==> src/rtl/hv_abist_pkg.sv <==
// hv_abist_pkg: shared state encoding, ADC codes and channel indices for the HV BIST responder
package hv_abist_pkg;
  localparam int CLK_M = 48;
  typedef enum logic [2:0] {ST_IDLE, ST_ARM, ST_FLT, ST_REL, ST_RUN} st_e;
  localparam logic [9:0] ADC_IDLE_CODE    = 10'h000;
  localparam logic [9:0] ADC_BIST_CODE_HI = 10'h200;
  localparam logic [9:0] ADC_BIST_CODE_LO = 10'h1FF;
  localparam logic [9:0] ADC_ERR_CODE     = 10'h3FF;
  localparam logic [9:0] ADC_WIN_LO       = 10'h1F8;
  localparam logic [9:0] ADC_WIN_HI       = 10'h207;
  localparam int CH_OV     = 0;
  localparam int CH_OT     = 1;
  localparam int CH_OPSCOD = 2;
  localparam int CH_OC     = 3;
  localparam int CH_SC     = 4;
  localparam int CH_ADC    = 5;
  function automatic int max2(input int a, input int b);
    return a > b ? a : b;
  endfunction
endpackage

==> src/rtl/hv_abist_rsp_ch.sv <==
// hv_abist_rsp_ch: one emulated fault flag; arms on request, raises after RSP_DLY_CYC, holds REL_DLY_CYC after drop
module hv_abist_rsp_ch
  import hv_abist_pkg::*;
#(
  parameter int RSP_DLY_CYC = 8,
  parameter int REL_DLY_CYC = 4
) (
  input  logic i_clk,
  input  logic i_rst,
  input  logic i_en,
  input  logic i_req,
  input  logic i_mask,
  output logic o_flag,
  output logic o_act_nxt
);
  localparam int CW = $clog2(max2(RSP_DLY_CYC, REL_DLY_CYC) + 1);
  localparam logic [CW-1:0] RSP_M1 = CW'(RSP_DLY_CYC - 1);
  localparam logic [CW-1:0] REL_M1 = CW'(REL_DLY_CYC - 1);
  st_e st, st_nxt;
  logic [CW-1:0] cnt, cnt_nxt, cnt_inc;
  always_comb begin
    st_nxt  = st;
    cnt_nxt = '0;
    cnt_inc = (cnt == '1) ? cnt : cnt + 1'b1;
    unique case (st)
      ST_IDLE: st_nxt = i_req ? ST_ARM : ST_IDLE;
      ST_ARM: begin
        st_nxt  = !i_req ? ST_IDLE : (cnt == RSP_M1) ? ST_FLT : ST_ARM;
        cnt_nxt = cnt_inc;
      end
      ST_FLT: st_nxt = i_req ? ST_FLT : ST_REL;
      ST_REL: begin
        st_nxt  = (cnt == REL_M1) ? ST_IDLE : ST_REL;
        cnt_nxt = cnt_inc;
      end
      default: st_nxt = ST_IDLE;
    endcase
    if (!i_en) begin
      st_nxt  = ST_IDLE;
      cnt_nxt = '0;
    end
  end
  assign o_act_nxt = st_nxt != ST_IDLE;
  // the mask only gates the flag, so busy still reflects the sequencing
  always_ff @(posedge i_clk or posedge i_rst)
    if (i_rst) begin
      st     <= ST_IDLE;
      cnt    <= '0;
      o_flag <= 1'b0;
    end else begin
      st     <= st_nxt;
      cnt    <= cnt_nxt;
      o_flag <= (st_nxt == ST_FLT || st_nxt == ST_REL) && !i_mask;
    end
endmodule

==> src/rtl/hv_abist_rsp.sv <==
// hv_abist_rsp: analog-side responder for HV BIST; five fault flags plus an emulated ADC.
// Define HV_ABIST_RSP_ERR_INJ_EN to add the i_inj_mask error-injection input.
module hv_abist_rsp
  import hv_abist_pkg::*;
#(
  parameter int ADC_DW      = 10,
  parameter int RSP_DLY_CYC = 8,
  parameter int REL_DLY_CYC = 4,
  parameter int ADC_DLY_CYC = 16,
  parameter int ADC_SMP_CYC = 4
) (
  input  logic              i_clk,
  input  logic              i_rst,
  input  logic              i_rsp_en,
  input  logic              i_bist_hv_ov,
  input  logic              i_bist_hv_ot,
  input  logic              i_bist_hv_opscod,
  input  logic              i_bist_hv_oc,
  input  logic              i_bist_hv_sc,
  input  logic              i_bist_hv_adc,
`ifdef HV_ABIST_RSP_ERR_INJ_EN
  input  logic [5:0]        i_inj_mask,
`endif
  output logic              o_hv_vcc_ov,
  output logic              o_hv_ot,
  output logic              o_hv_desat_flt,
  output logic              o_hv_oc,
  output logic              o_hv_scp_flt,
  output logic [ADC_DW-1:0] o_hv_adc_data1,
  output logic [ADC_DW-1:0] o_hv_adc_data2,
  output logic              o_rsp_busy
);
  localparam int AW = $clog2(max2(ADC_DLY_CYC, ADC_SMP_CYC) + 1);
  localparam logic [AW-1:0] DLY_M1 = AW'(ADC_DLY_CYC - 1);
  localparam logic [AW-1:0] SMP_M1 = AW'(ADC_SMP_CYC - 1);
  logic [5:0] mask;
`ifdef HV_ABIST_RSP_ERR_INJ_EN
  assign mask = i_inj_mask;
`else
  assign mask = '0;
`endif
  logic [4:0] req, flag, act_nxt;
  assign req = {i_bist_hv_sc, i_bist_hv_oc, i_bist_hv_opscod, i_bist_hv_ot, i_bist_hv_ov};
  for (genvar i = 0; i < 5; i++) begin : g_ch
    hv_abist_rsp_ch #(.RSP_DLY_CYC(RSP_DLY_CYC), .REL_DLY_CYC(REL_DLY_CYC)) u_ch (
      .i_clk(i_clk), .i_rst(i_rst), .i_en(i_rsp_en), .i_req(req[i]), .i_mask(mask[i]),
      .o_flag(flag[i]), .o_act_nxt(act_nxt[i])
    );
  end
  assign o_hv_vcc_ov    = flag[CH_OV];
  assign o_hv_ot        = flag[CH_OT];
  assign o_hv_desat_flt = flag[CH_OPSCOD];
  assign o_hv_oc        = flag[CH_OC];
  assign o_hv_scp_flt   = flag[CH_SC];
  st_e ast, ast_nxt;
  logic [AW-1:0] acnt, acnt_nxt, acnt_inc;
  logic ph, ph_nxt;
  always_comb begin
    ast_nxt  = ast;
    acnt_nxt = '0;
    ph_nxt   = ph;
    acnt_inc = (acnt == '1) ? acnt : acnt + 1'b1;
    unique case (ast)
      ST_IDLE: begin
        ast_nxt = i_bist_hv_adc ? ST_ARM : ST_IDLE;
        ph_nxt  = 1'b0;
      end
      ST_ARM: begin
        ast_nxt  = !i_bist_hv_adc ? ST_IDLE : (acnt == DLY_M1) ? ST_RUN : ST_ARM;
        acnt_nxt = (acnt == DLY_M1) ? '0 : acnt_inc;
      end
      ST_RUN: begin
        ast_nxt  = i_bist_hv_adc ? ST_RUN : ST_IDLE;
        acnt_nxt = (acnt == SMP_M1) ? '0 : acnt_inc;
        ph_nxt   = (acnt == SMP_M1) ? !ph : ph;
      end
      default: ast_nxt = ST_IDLE;
    endcase
    if (!i_rsp_en) begin
      ast_nxt  = ST_IDLE;
      acnt_nxt = '0;
    end
  end
  // data2 carries the opposite phase, so both samples stay in the window
  always_ff @(posedge i_clk or posedge i_rst)
    if (i_rst) begin
      ast            <= ST_IDLE;
      acnt           <= '0;
      ph             <= 1'b0;
      o_hv_adc_data1 <= ADC_DW'(ADC_IDLE_CODE);
      o_hv_adc_data2 <= ADC_DW'(ADC_IDLE_CODE);
      o_rsp_busy     <= 1'b0;
    end else begin
      ast            <= ast_nxt;
      acnt           <= acnt_nxt;
      ph             <= ph_nxt;
      o_hv_adc_data1 <= ast_nxt != ST_RUN ? ADC_DW'(ADC_IDLE_CODE) : mask[CH_ADC] ? ADC_DW'(ADC_ERR_CODE) :
                        ph_nxt ? ADC_DW'(ADC_BIST_CODE_LO) : ADC_DW'(ADC_BIST_CODE_HI);
      o_hv_adc_data2 <= ast_nxt != ST_RUN ? ADC_DW'(ADC_IDLE_CODE) : mask[CH_ADC] ? ADC_DW'(ADC_ERR_CODE) :
                        ph_nxt ? ADC_DW'(ADC_BIST_CODE_HI) : ADC_DW'(ADC_BIST_CODE_LO);
      o_rsp_busy     <= |act_nxt || ast_nxt != ST_IDLE;
    end
endmodule

==> config.mk <==
export PLATFORM = ihp-sg13g2
export DESIGN_NAME = hv_abist_rsp
export DESIGN_NICKNAME = d
export VERILOG_FILES = /design/src/rtl/hv_abist_pkg.sv /design/src/rtl/hv_abist_rsp_ch.sv /design/src/rtl/hv_abist_rsp.sv
export SDC_FILE = /design/constraint.sdc
export NUM_CORES = 1
export LEC_CHECK = 0
export ABC_CLOCK_PERIOD_IN_PS = 900
export BUFFER_PORTS_ARGS = -buffer_cell sg13g2_buf_2
export CAP_MARGIN = 5
export CORE_MARGIN = 18
export CORE_UTILIZATION = 50
export CTS_CLUSTER_SIZE = 4
export DETAILED_ROUTE_END_ITERATION = 7
export PLACE_DENSITY_LB_ADDON = 0.1
export SYNTH_ARGS = -nofsm -noshare
export SYNTH_HDL_FRONTEND = slang
export SYNTH_HIERARCHICAL = 1
export SYNTH_SLANG_ARGS = --single-unit
export TNS_END_PERCENT = 50
==> constraint.sdc <==
create_clock -name i_clk -period 0.9 [get_ports i_clk]
set_clock_uncertainty 0.05 [all_clocks]
set_input_delay 0.18 -clock i_clk [delete_from_list [all_inputs] [get_ports i_clk]]
set_output_delay 0.18 -clock i_clk [all_outputs]
set_load 0.01 [all_outputs]
After elaboration in Yosys (flattened, before gate mapping):

Cells that the tools add are included.

* register bits after elaboration: 70
* word-level logic and storage cells: 170
* output and inout port bits: 26
* input bits: 9

* equal/unequal tests: 51
* mux-type cells: 67
* reductions and logical operators: 25
* add/subtract/negate cells: 6

Operator list (count)
* 3-bit by 2-bit equality test with 1-bit output (second input constant): 20
* 4-bit 2-to-1 mux: 15
* 3-bit one-hot mux with 4 select lines: 5
* 3-bit 2-to-1 mux: 14
* 10-bit 2-to-1 mux: 4
* 4-bit by 1-bit adder with 4-bit output (second input constant): 5
* 4-bit by 2-bit equality test with 1-bit output (second input constant): 5
* 4-bit by 3-bit equality test with 1-bit output (second input constant): 5
* 4-bit equality test (second input constant): 5
* 2-bit 2-to-1 mux: 10
* 5-bit 2-to-1 mux: 4
* 3-bit by 1-bit equality test with 1-bit output (second input constant): 6
* 3-bit logical NOT: 6
* 3-bit != test (second input constant): 6
* 3-bit nonzero test: 6
* 1-bit 2-to-1 mux: 12
* 5-bit one-hot mux with 2 select lines: 1
* 2-bit OR reduction: 5
* 3-bit one-hot mux with 3 select lines: 1
* 1-bit logical OR: 6
* 5-bit by 1-bit adder with 5-bit output (second input constant): 1
* 5-bit by 2-bit equality test with 1-bit output (second input constant): 1
* 5-bit by 4-bit equality test with 1-bit output (second input constant): 1
* 5-bit equality test (second input constant): 1
* 4 further kinds: 4

Logic depth before layout (Yosys ltp):

Gate-level depths: netlist of the first run.

* depth in word-level cells: 8
* gate-level depth with buffers: 5
* gate-level depth less buffers: 5

Cells and area by module:

Netlist of the first run, hierarchy kept.

By module, submodules not included
* hv_abist_rsp_ch: cells each 38, times used 5, area an instance 618.7 µm², seq. area each 342.9 µm²
* hv_abist_rsp: cells each 76, times used 1, area an instance 1146.7 µm², seq. area each 538.9 µm²

Worst setup path after synthesis of the first run:

OpenSTA, ideal clock, no wires.

* kind: register -> register
* start point: reg g_ch[2].u_ch.cnt[0]
* end point: reg o_rsp_busy
* required time: 0.723 ns
* setup time: 0.127 ns
* path buffers: 0
* clock period less this slack: 0.965 ns
* stages on the path, launching flop included: 6
* data arrival time: 0.788 ns
* path slack: -0.065 ns
* path through: dfrbpq_1 nand3_1 o21ai_1 nand2_1 nor4_1 nand3b_1

* longest elaborated chain between the ends: 8
* elaborated cells on any way between the ends: 10
* those cells by class: eq/ne (2); mux (5); reduce/logical (3)

Ends and longest elaborated chain
* start, declared: RTL line hv_abist_rsp_ch.sv:20 `logic [CW-1:0] cnt, cnt_nxt, cnt_inc;`
* start signal, assigned: RTL line hv_abist_rsp_ch.sv:52 `cnt <= cnt_nxt;`
* 4-bit by 3-bit equality test with 1-bit output: RTL line hv_abist_rsp_ch.sv:28 `st_nxt = !i_req ? ST_IDLE : (cnt == RSP_M1) ? ST_FLT : ST_ARM;`
* 2-bit 2-to-1 mux: RTL line hv_abist_rsp_ch.sv:28
* 3-bit 2-to-1 mux: RTL line hv_abist_rsp_ch.sv:28
* 3-bit one-hot mux with 4 select lines (*): RTL line hv_abist_rsp_ch.sv:25 `unique case (st)`
* 3-bit 2-to-1 mux (*): RTL line hv_abist_rsp_ch.sv:38 `if (!i_en) begin`
* 3-bit nonzero test (*): RTL line hv_abist_rsp_ch.sv:43 `assign o_act_nxt = st_nxt != ST_IDLE;`
* via act_nxt[2]: RTL line hv_abist_rsp.sv:42 `logic [4:0] req, flag, act_nxt;`
* 5-bit OR reduction (*): RTL line hv_abist_rsp.sv:101 `o_rsp_busy <= |act_nxt || ast_nxt != ST_IDLE;`
* 1-bit logical OR (*): RTL line hv_abist_rsp.sv:101
* end signal, assigned: RTL line hv_abist_rsp.sv:92 `o_rsp_busy <= 1'b0;`
* end signal, assigned: RTL line hv_abist_rsp.sv:101
* end, declared: RTL line hv_abist_rsp.sv:31 `output logic o_rsp_busy`

The timed path passes the listed nets; every way through them passes the cells marked *.
A chain may end at the register's enable or synchronous reset.

Worst setup path in the final report of the first run:

* start point: reg g_ch[1].u_ch.cnt[0]
* end point: reg o_rsp_busy

* longest elaborated chain between the ends: 8
* elaborated cells on any way between the ends: 10
* those cells by class: eq/ne (2); mux (5); reduce/logical (3)

Ends and longest elaborated chain (RTL line)
* start, declared: hv_abist_rsp_ch.sv:20
* start signal, assigned: hv_abist_rsp_ch.sv:52
* 4-bit by 3-bit equality test with 1-bit output: hv_abist_rsp_ch.sv:28
* 2-bit 2-to-1 mux: hv_abist_rsp_ch.sv:28
* 3-bit 2-to-1 mux: hv_abist_rsp_ch.sv:28
* 3-bit one-hot mux with 4 select lines (*): hv_abist_rsp_ch.sv:25
* 3-bit 2-to-1 mux (*): hv_abist_rsp_ch.sv:38
* 3-bit nonzero test (*): hv_abist_rsp_ch.sv:43
* via act_nxt[1]: hv_abist_rsp.sv:42
* 5-bit OR reduction (*): hv_abist_rsp.sv:101
* 1-bit logical OR (*): hv_abist_rsp.sv:101

Marked as above.

==> results.txt, run 1 <==
status: finished with violations
failing checks: setup timing
pins over their fanout limit: 0
Clock Sink Count: 46
Initial Util: 51.0%
Mapped Cells: 266
Clk Latency, worst-skew pair: 0.23 ns
Worst EP required: 0.95 ns
Die H: 128 um
number of distinct library cells after synthesis: 27
final hold vios: 0
vias in the first global route: 2,066
sequential share of the synthesized area: 53.1%
Logic pwr share: 4.0%
Max Cap Violations: 0
Setup crit end kind: flip-flop
# IOs: 35
nets: 378
share of post-route cells with drive strength above 1: 24.4%
H-tree depth: 3
DP HPWL: 5.43 mm
sequential share of power: 73.2%
FF+latch count, synth: 46
Pre-antenna DRT Iters: 4
clk slew on worst S/H paths: 0.05 ns
DR vias: 2,119
maximum VDD drop: 11.6 mV
Clock Power Share: 22.8%
Routed Antenna Nets: 0
Cell Area, Synth: 0.00424 mm2
overall power: 3.82 mW
post-synthesis to final-layout area growth: 24.6%
Leak: 216 nW
fmax: 1060 MHz
drt via density: 5.68
power density cells: 724 mW/mm2
Clock Tree Buf Depth: 2
largest net degree at the start of global routing: 9
TritonCTS clock tree: built
Final min period: 0.939 ns
row cnt: 24
Worst Slack Setup Final: -0.0393 ns
WS Path Type: flip-flop to flip-flop
total gr overflow: 0
Root Driver: buf_4
drt initial violations: 121
final cell count without fillers: 373
Post-Place Worst Slack: -0.0754 ns
DP Cell Count: 349
Post-Synthesis Mean Instance Area: 15.9 um2
Routed WL: 7.16 mm
top fanout value on the critical path: 2
DRC errors left: 0
total core area: 0.00832 mm2
NetSw: 552 uW
RSZ-0062 raised after global routing: true
die width: 128 um
Sw Ratio: 14.4%
RePlAce Congestion: 0.452
ANT cells: 0
Slew Limit Fails: 0
Num CTS Buffers: 9
initial antenna violation count: 0
Slew @ Worst Pin: 0.257 ns
first-pass GRT wire length: 11.2 mm
setup TNS: -0.0393 ns
Internal: 3.27 mW
Period Utilization, post-route: 104%
Slew HR: 89.7%
YS warnings: 8
tapcell count: 0
WHS: 0.161 ns
Die ar.: 0.0164 mm2
buffers added on ports: 34
drt wl/cell: 19.2 um
final setup vio count: 1
CP Data Arrival Time: 0.99 ns
Total Routing Usage GR: 6.10%
Worst Hold Class: primary input to flip-flop
CP Launch Type: flip-flop
power by group through the flow:
stage	Combinational, mW	Sequential, mW	Clock [mW]
after floorplan	0.0664	2.84	0
after global placement	0.148	2.83	0
after detailed placement	0.149	2.83	0
after CTS	0.151	2.79	0.903
after global routing	0.174	2.80	0.978
final	0.153	2.80	0.871
cell usage after synthesis:
| cell type | n | area, um2 |
|---|---|---|
| a21o_1 | 7 | 88.9 |
| a21oi_1 | 30 | 272 |
| and2_1 | 8 | 72.6 |
| and3_1 | 5 | 63.5 |
| buf_1 | 18 | 131 |
| dfrbpq_1 | 46 | 2250 |
| inv_1 | 18 | 98.0 |
| mux2_1 | 1 | 18.1 |
| mux2_2 | 2 | 39.9 |
| nand2_1 | 22 | 160 |
| nand2_2 | 1 | 10.9 |
| nand2b_1 | 2 | 18.1 |
| nand3_1 | 15 | 136 |
| nand3b_1 | 6 | 76.2 |
| nand4_1 | 8 | 87.1 |
| nor2_1 | 15 | 109 |
| nor2b_1 | 12 | 109 |
| nor2b_2 | 5 | 63.5 |
| nor3_1 | 15 | 136 |
| nor4_1 | 2 | 21.8 |
| o21ai_1 | 18 | 163 |
| or2_1 | 5 | 45.4 |
| or3_2 | 1 | 14.5 |
| or4_1 | 1 | 14.5 |
| or4_2 | 1 | 16.3 |
| tielo | 1 | 7.26 |
| xnor2_1 | 1 | 14.5 |
cell families after synthesis:
logic type	count (synthesis)	share of synthesized area, %
and+or+nand+nor	124	27.2
AOI/OAI and AO/OA	55	12.4
xor gates and xnor gates	1	0.342
DFF	46	53.1
other	1	0.171
muxes	3	1.37
buffers and inverters	36	5.39
stage by stage:
step,instance area (um2),util [%]
2_1_floorplan,4290,-
3_3_place_gp,4950,59.5
4_1_cts,5130,61.7
6_report,5280,63.5
5_1_grt,5280,63.5
3_5_place_dp,4950,59.5
state kept, by name (all words and copies together), names as in the netlist:
register,cells
acnt,5
ast,2
g_ch.u_ch/cnt,20
g_ch.u_ch/o_flag,5
g_ch.u_ch/st,10
o_hv_adc_data1,1
o_hv_adc_data2,1
o_rsp_busy,1
ph,1
final cells by class:
type | instances | area (um2)
multi-input cells | 183 | 1790
flip-flops and latches | 46 | 2280
inverters | 18 | 98.0
tie cells | 5 | 36.3
clock inverters | 2 | 10.9
repair buffers | 106 | 907
fillers | 444 | 3030
clock buffers | 13 | 160
per-layer routing:
| metal | up-vias | global-route usage [%] | routed length [um] |
|---|---|---|---|
| Metal1 | 1144 | - | - |
| Metal2 | 929 | 15.4 | 3840 |
| Metal3 | 39 | 9.69 | 3170 |
| Metal4 | 7 | 0 | 138 |
| Metal5 | - | 0 | 19 |
worst max-delay path, cell delays in order (launching register included):
cell and delay [ns]:
dfrbpq_2 0.19, nand3_1 0.10, o21ai_1 0.14, nand2_1 0.09, nor4_2 0.15, nand3b_1 0.09
cells in the final DEF (no fill, tap or decap), drive strengths merged, types with 6 or more instances in the layout:
cell and n:
nand2 23, o21ai 18, nor3 15, and2 8
inv 20, a21oi 30, nor2b 17, nor2 15
dfrbpq 46, nand4 8, buf 119, a21o 7
nand3 15, nand3b 6
repair_timing:
item | in CTS | in global routing
gates resized for setup | 6 | 23
gates cloned | 0 | 0
hold buffers | 0 | 0
setup buffers | 0 | 9
pin swaps | 0 | 29
setup endpoints to repair | 18 | 30
path summary, 6_finish.rpt:
check                                                     start                      endpoint  slack [ns]  cells past startpoint
worst min-delay path                               i_bist_hv_sc  g_ch[4].u_ch/st[0]$_DFF_PP0_        0.16                      4
worst max register to register  g_ch[1].u_ch/cnt[0]$_DFFE_PP0P_          o_rsp_busy$_DFF_PP0_       -0.04                      5
max in group asynchronous                                 i_rst             acnt[4]$_DFF_PP0_        0.42                      3
min in group asynchronous                                 i_rst             acnt[0]$_DFF_PP0_        0.21                      2
worst max-delay path            g_ch[1].u_ch/cnt[0]$_DFFE_PP0P_          o_rsp_busy$_DFF_PP0_       -0.04                      5
worst min register to register                 ast[2]$_DFF_PP0_              ast[0]$_DFF_PP0_        0.31                      2
Note: power is estimated with default switching activity, not from simulation.
==> run 2: changes to the inputs <==
--- a/config.mk
+++ b/config.mk
@@ -5,7 +5,7 @@
 export SDC_FILE = /design/constraint.sdc
 export NUM_CORES = 1
 export LEC_CHECK = 0
-export ABC_CLOCK_PERIOD_IN_PS = 900
+export ABC_CLOCK_PERIOD_IN_PS = 1100
 export BUFFER_PORTS_ARGS = -buffer_cell sg13g2_buf_2
 export CAP_MARGIN = 5
 export CORE_MARGIN = 18
==> constraint.sdc (replaced) <==
create_clock -name i_clk -period 1.1 [get_ports i_clk]
set_clock_uncertainty 0.05 [all_clocks]
set_input_delay 0.22 -clock i_clk [delete_from_list [all_inputs] [get_ports i_clk]]
set_output_delay 0.22 -clock i_clk [all_outputs]
set_load 0.005 [all_outputs]
==> run 2 against run 1 <==
  * The flow now finishes without violations
  * Critical endpoint unchanged
  * Die area did not move
  * Largest power group unchanged
  * Via count fell by 6.6%
  * Largest cell class unchanged
  * Setup slack improved by 0.14 ns
  * Cell area fell by 8.7%
==> results.txt, run 2 (same netlist as run 1, synthesis figures left out) <==
Sw Ratio: 14.2% (was 14.4%)
max reg flops: 20 (unchanged)
Multi-input gate area: 0.00175 mm2 (was 0.00179 mm2)
Logic pwr share: 3.6% (was 4.0%)
Routed Antenna Nets: 0 (unchanged)
final setup vio count: 0 (was 1)
final cell count without fillers: 327 (was 373)
ANT cells: 0 (unchanged)
DP HPWL: 5.24 mm (was 5.43 mm)
Final min period: 0.999 ns (was 0.939 ns)
DRC errors left: 0 (unchanged)
# IOs: 35 (unchanged)
routed length on Metal2: 3.58 mm (was 3.84 mm)
maximum VDD drop: 8.65 mV (was 11.6 mV)
share of post-route cells with drive strength above 1: 17.1% (was 24.4%)
commonest cells after routing, fill and taps aside: dfrbpq_1 (46), buf_2 (36), a21oi_1 (30) (was buf_1 (59), buf_2 (46), dfrbpq_1 (31))
Metal3 wire len: 3.17 mm (about the same)
largest net degree at the start of global routing: 9 (unchanged)
vias in the first global route: 1,866 (was 2,066)
overall power: 3.06 mW (was 3.82 mW)
Slew Limit Fails: 0 (unchanged)
H-tree depth: 3 (unchanged)
Initial Util: 51.0% (unchanged)
post-synthesis to final-layout area growth: 13.8% (was 24.6%)
fmax: 1000 MHz (was 1060 MHz)
final hold vios: 0 (unchanged)
Slew HR: 90.2% (was 89.7%)
Clock Sink Count: 46 (unchanged)
GR Util Metal2: 16.3% (was 15.4%)
clk slew on worst S/H paths: 0.05 ns (about the same)
most common cell after layout, fill and taps aside: dfrbpq_1 (was buf_1)
DR vias: 1,979 (was 2,119)
CP Data Arrival Time: 1.06 ns (was 0.99 ns)
RePlAce Congestion: 0.475 (was 0.452)
DP Cell Count: 312 (was 349)
die width: 128 um (unchanged)
Slew @ Worst Pin: 0.245 ns (was 0.257 ns)
crit-path max cell delay: 0.22 ns (was 0.19 ns)
FF+latch area: 0.00225 mm2 (was 0.00228 mm2)
initial antenna violation count: 0 (unchanged)
RSZ-0062 raised after global routing: false (was true)
Reg2Reg Setup Slack: 0.10 ns (was -0.04 ns)
Root Driver: buf_4 (unchanged)
Crit-path slowest cell: dfrbpq_1 (was dfrbpq_2)
tapcell count: 0 (unchanged)
Worst Hold Class: primary input to flip-flop (unchanged)
row cnt: 24 (unchanged)
Worst EP required: 1.16 ns (was 0.95 ns)
post_cts resized: 0 (was 6)
Clock Power Share: 21.5% (was 22.8%)
status: finished, final reports clean (was finished with violations)
NetSw: 433 uW (was 552 uW)
Metal3 usage: 9.22% (was 9.69%)
grt peak-use layer: Metal2 (unchanged)
CP Launch Type: flip-flop (unchanged)
power density cells: 633 mW/mm2 (was 724 mW/mm2)
CP Cell Sequence: nand3_1 > o21ai_1 > nand2_1 > nor4_1 > nand3b_1 (was nand3_1 > o21ai_1 > nand2_1 > nor4_2 > nand3b_1)
top fanout value on the critical path: 4 (was 2)
Filler cells: 460 (was 444)
Metal4 wire len: 139 um (was 138 um)
setup TNS: 0 ns (was -0.0393 ns)
total gr overflow: 0 (unchanged)
total core area: 0.00832 mm2 (unchanged)
Max Cap Violations: 0 (unchanged)
Leak: 238 nW (was 216 nW)
drt wl/cell: 21.1 um (was 19.2 um)
TritonCTS clock tree: built (unchanged)
pins over their fanout limit: 0 (unchanged)
Internal: 2.62 mW (was 3.27 mW)
Top Registers: g_ch.u_ch/cnt (20), g_ch.u_ch/st (10) (unchanged)
CTS Hold Buffers Added: 0 (unchanged)
Die H: 128 um (unchanged)
Die ar.: 0.0164 mm2 (unchanged)
sequential share of power: 74.9% (was 73.2%)
Pre-antenna DRT Iters: 4 (unchanged)
WS Path Type: flip-flop to flip-flop (unchanged)
post-CTS setup buffer count: 0 (unchanged)
Metal4 Use GR: 0% (unchanged)
Setup crit end kind: flip-flop (unchanged)
Num CTS Buffers: 9 (unchanged)
Clk Latency, worst-skew pair: 0.23 ns (about the same)
Period Utilization, post-route: 90.8% (was 104%)
cell family with most CP delay: simple AND/OR/NAND/NOR gates (unchanged)
Clock Tree Buf Depth: 2 (unchanged)
buffers added on ports: 34 (unchanged)
worst path bufs/invs: 0 (unchanged)
Top reg by flops: g_ch.u_ch/cnt (unchanged)
Total Routing Usage GR: 6.17% (was 6.10%)
Final Util: 58.0% (was 63.5%)
first-pass GRT wire length: 11.2 mm (about the same)
Routed WL: 6.89 mm (was 7.16 mm)
drt via density: 6.05 (was 5.68)
drt initial violations: 114 (was 121)
nets: 336 (was 378)
## run 2: cell count changes in the layout (fill, tap and decap cells not counted), moves of 2 or more
cell      previous run  this run
buf_1               59        27
nor4_2               2         0
buf_2               46        36
dfrbpq_1            31        46
dfrbpq_2            15         0
buf_4               12         9
nor2b_2              7         5
nor2b_1             10        12
nor4_1               0         2
## run 2: power groups by stage
stage                     Combinational, mW  Clock, mW  Sequential (mW)
after global routing                  0.124      0.746             2.29
after detailed placement              0.110          0             2.32
after floorplan                      0.0527          0             2.32
after CTS                             0.111      0.686             2.29
final                                 0.110      0.658             2.29
after global placement                0.108          0             2.32
## run 2: cell type report
type	instances	share of cell area (%)
Tie cell	5	0.752
Multi-Input combinational cell	183	36.3
Clock inverter	2	0.226
Clock buffer	9	2.71
Sequential cell	46	46.7
Timing Repair Buffer	64	11.3
Inverter	18	2.03
## run 2: stage by stage
| step | hold WS [ns] | cell area (um2) | setup slack [ns] |
|---|---|---|---|
| 5_1_grt | 0.192 | 4830 | 0.0221 |
| 3_3_place_gp | 0.264 | 4660 | 0.0680 |
| 3_5_place_dp | 0.269 | 4660 | 0.0375 |
| 6_report | 0.188 | 4830 | 0.101 |
| 2_1_floorplan | 0.231 | 4270 | 0.135 |
| 4_1_cts | 0.175 | 4800 | 0.0823 |
## run 2: worst paths after layout
path                                                   start                         endpoint  depth (start not counted)
min in group asynchronous                              i_rst             o_rsp_busy$_DFF_PP0_                          2
max in group asynchronous                              i_rst                acnt[1]$_DFF_PP0_                          3
worst min-delay path                                i_rsp_en  g_ch[0].u_ch/cnt[3]$_DFFE_PP0P_                          3
worst min register to register              ast[2]$_DFF_PP0_                 ast[0]$_DFF_PP0_                          1
worst max register to register  g_ch[0].u_ch/st[0]$_DFF_PP0_             o_rsp_busy$_DFF_PP0_                          5
worst max-delay path            g_ch[0].u_ch/st[0]$_DFF_PP0_             o_rsp_busy$_DFF_PP0_                          5
## run 2: worst min-delay path: cells and delay by family
family,cells,cell delay (ns)
AO/OA/AOI/OAI,1,0.04
buffers and inverters,1,0.08
AND/OR/NAND/NOR,1,0.08
## run 2: layer usage
layer,up-vias,share of wire [%]
Metal3,32,46
Metal1,1056,-
Metal5,-,0
Metal4,0,2.0
Metal2,891,52
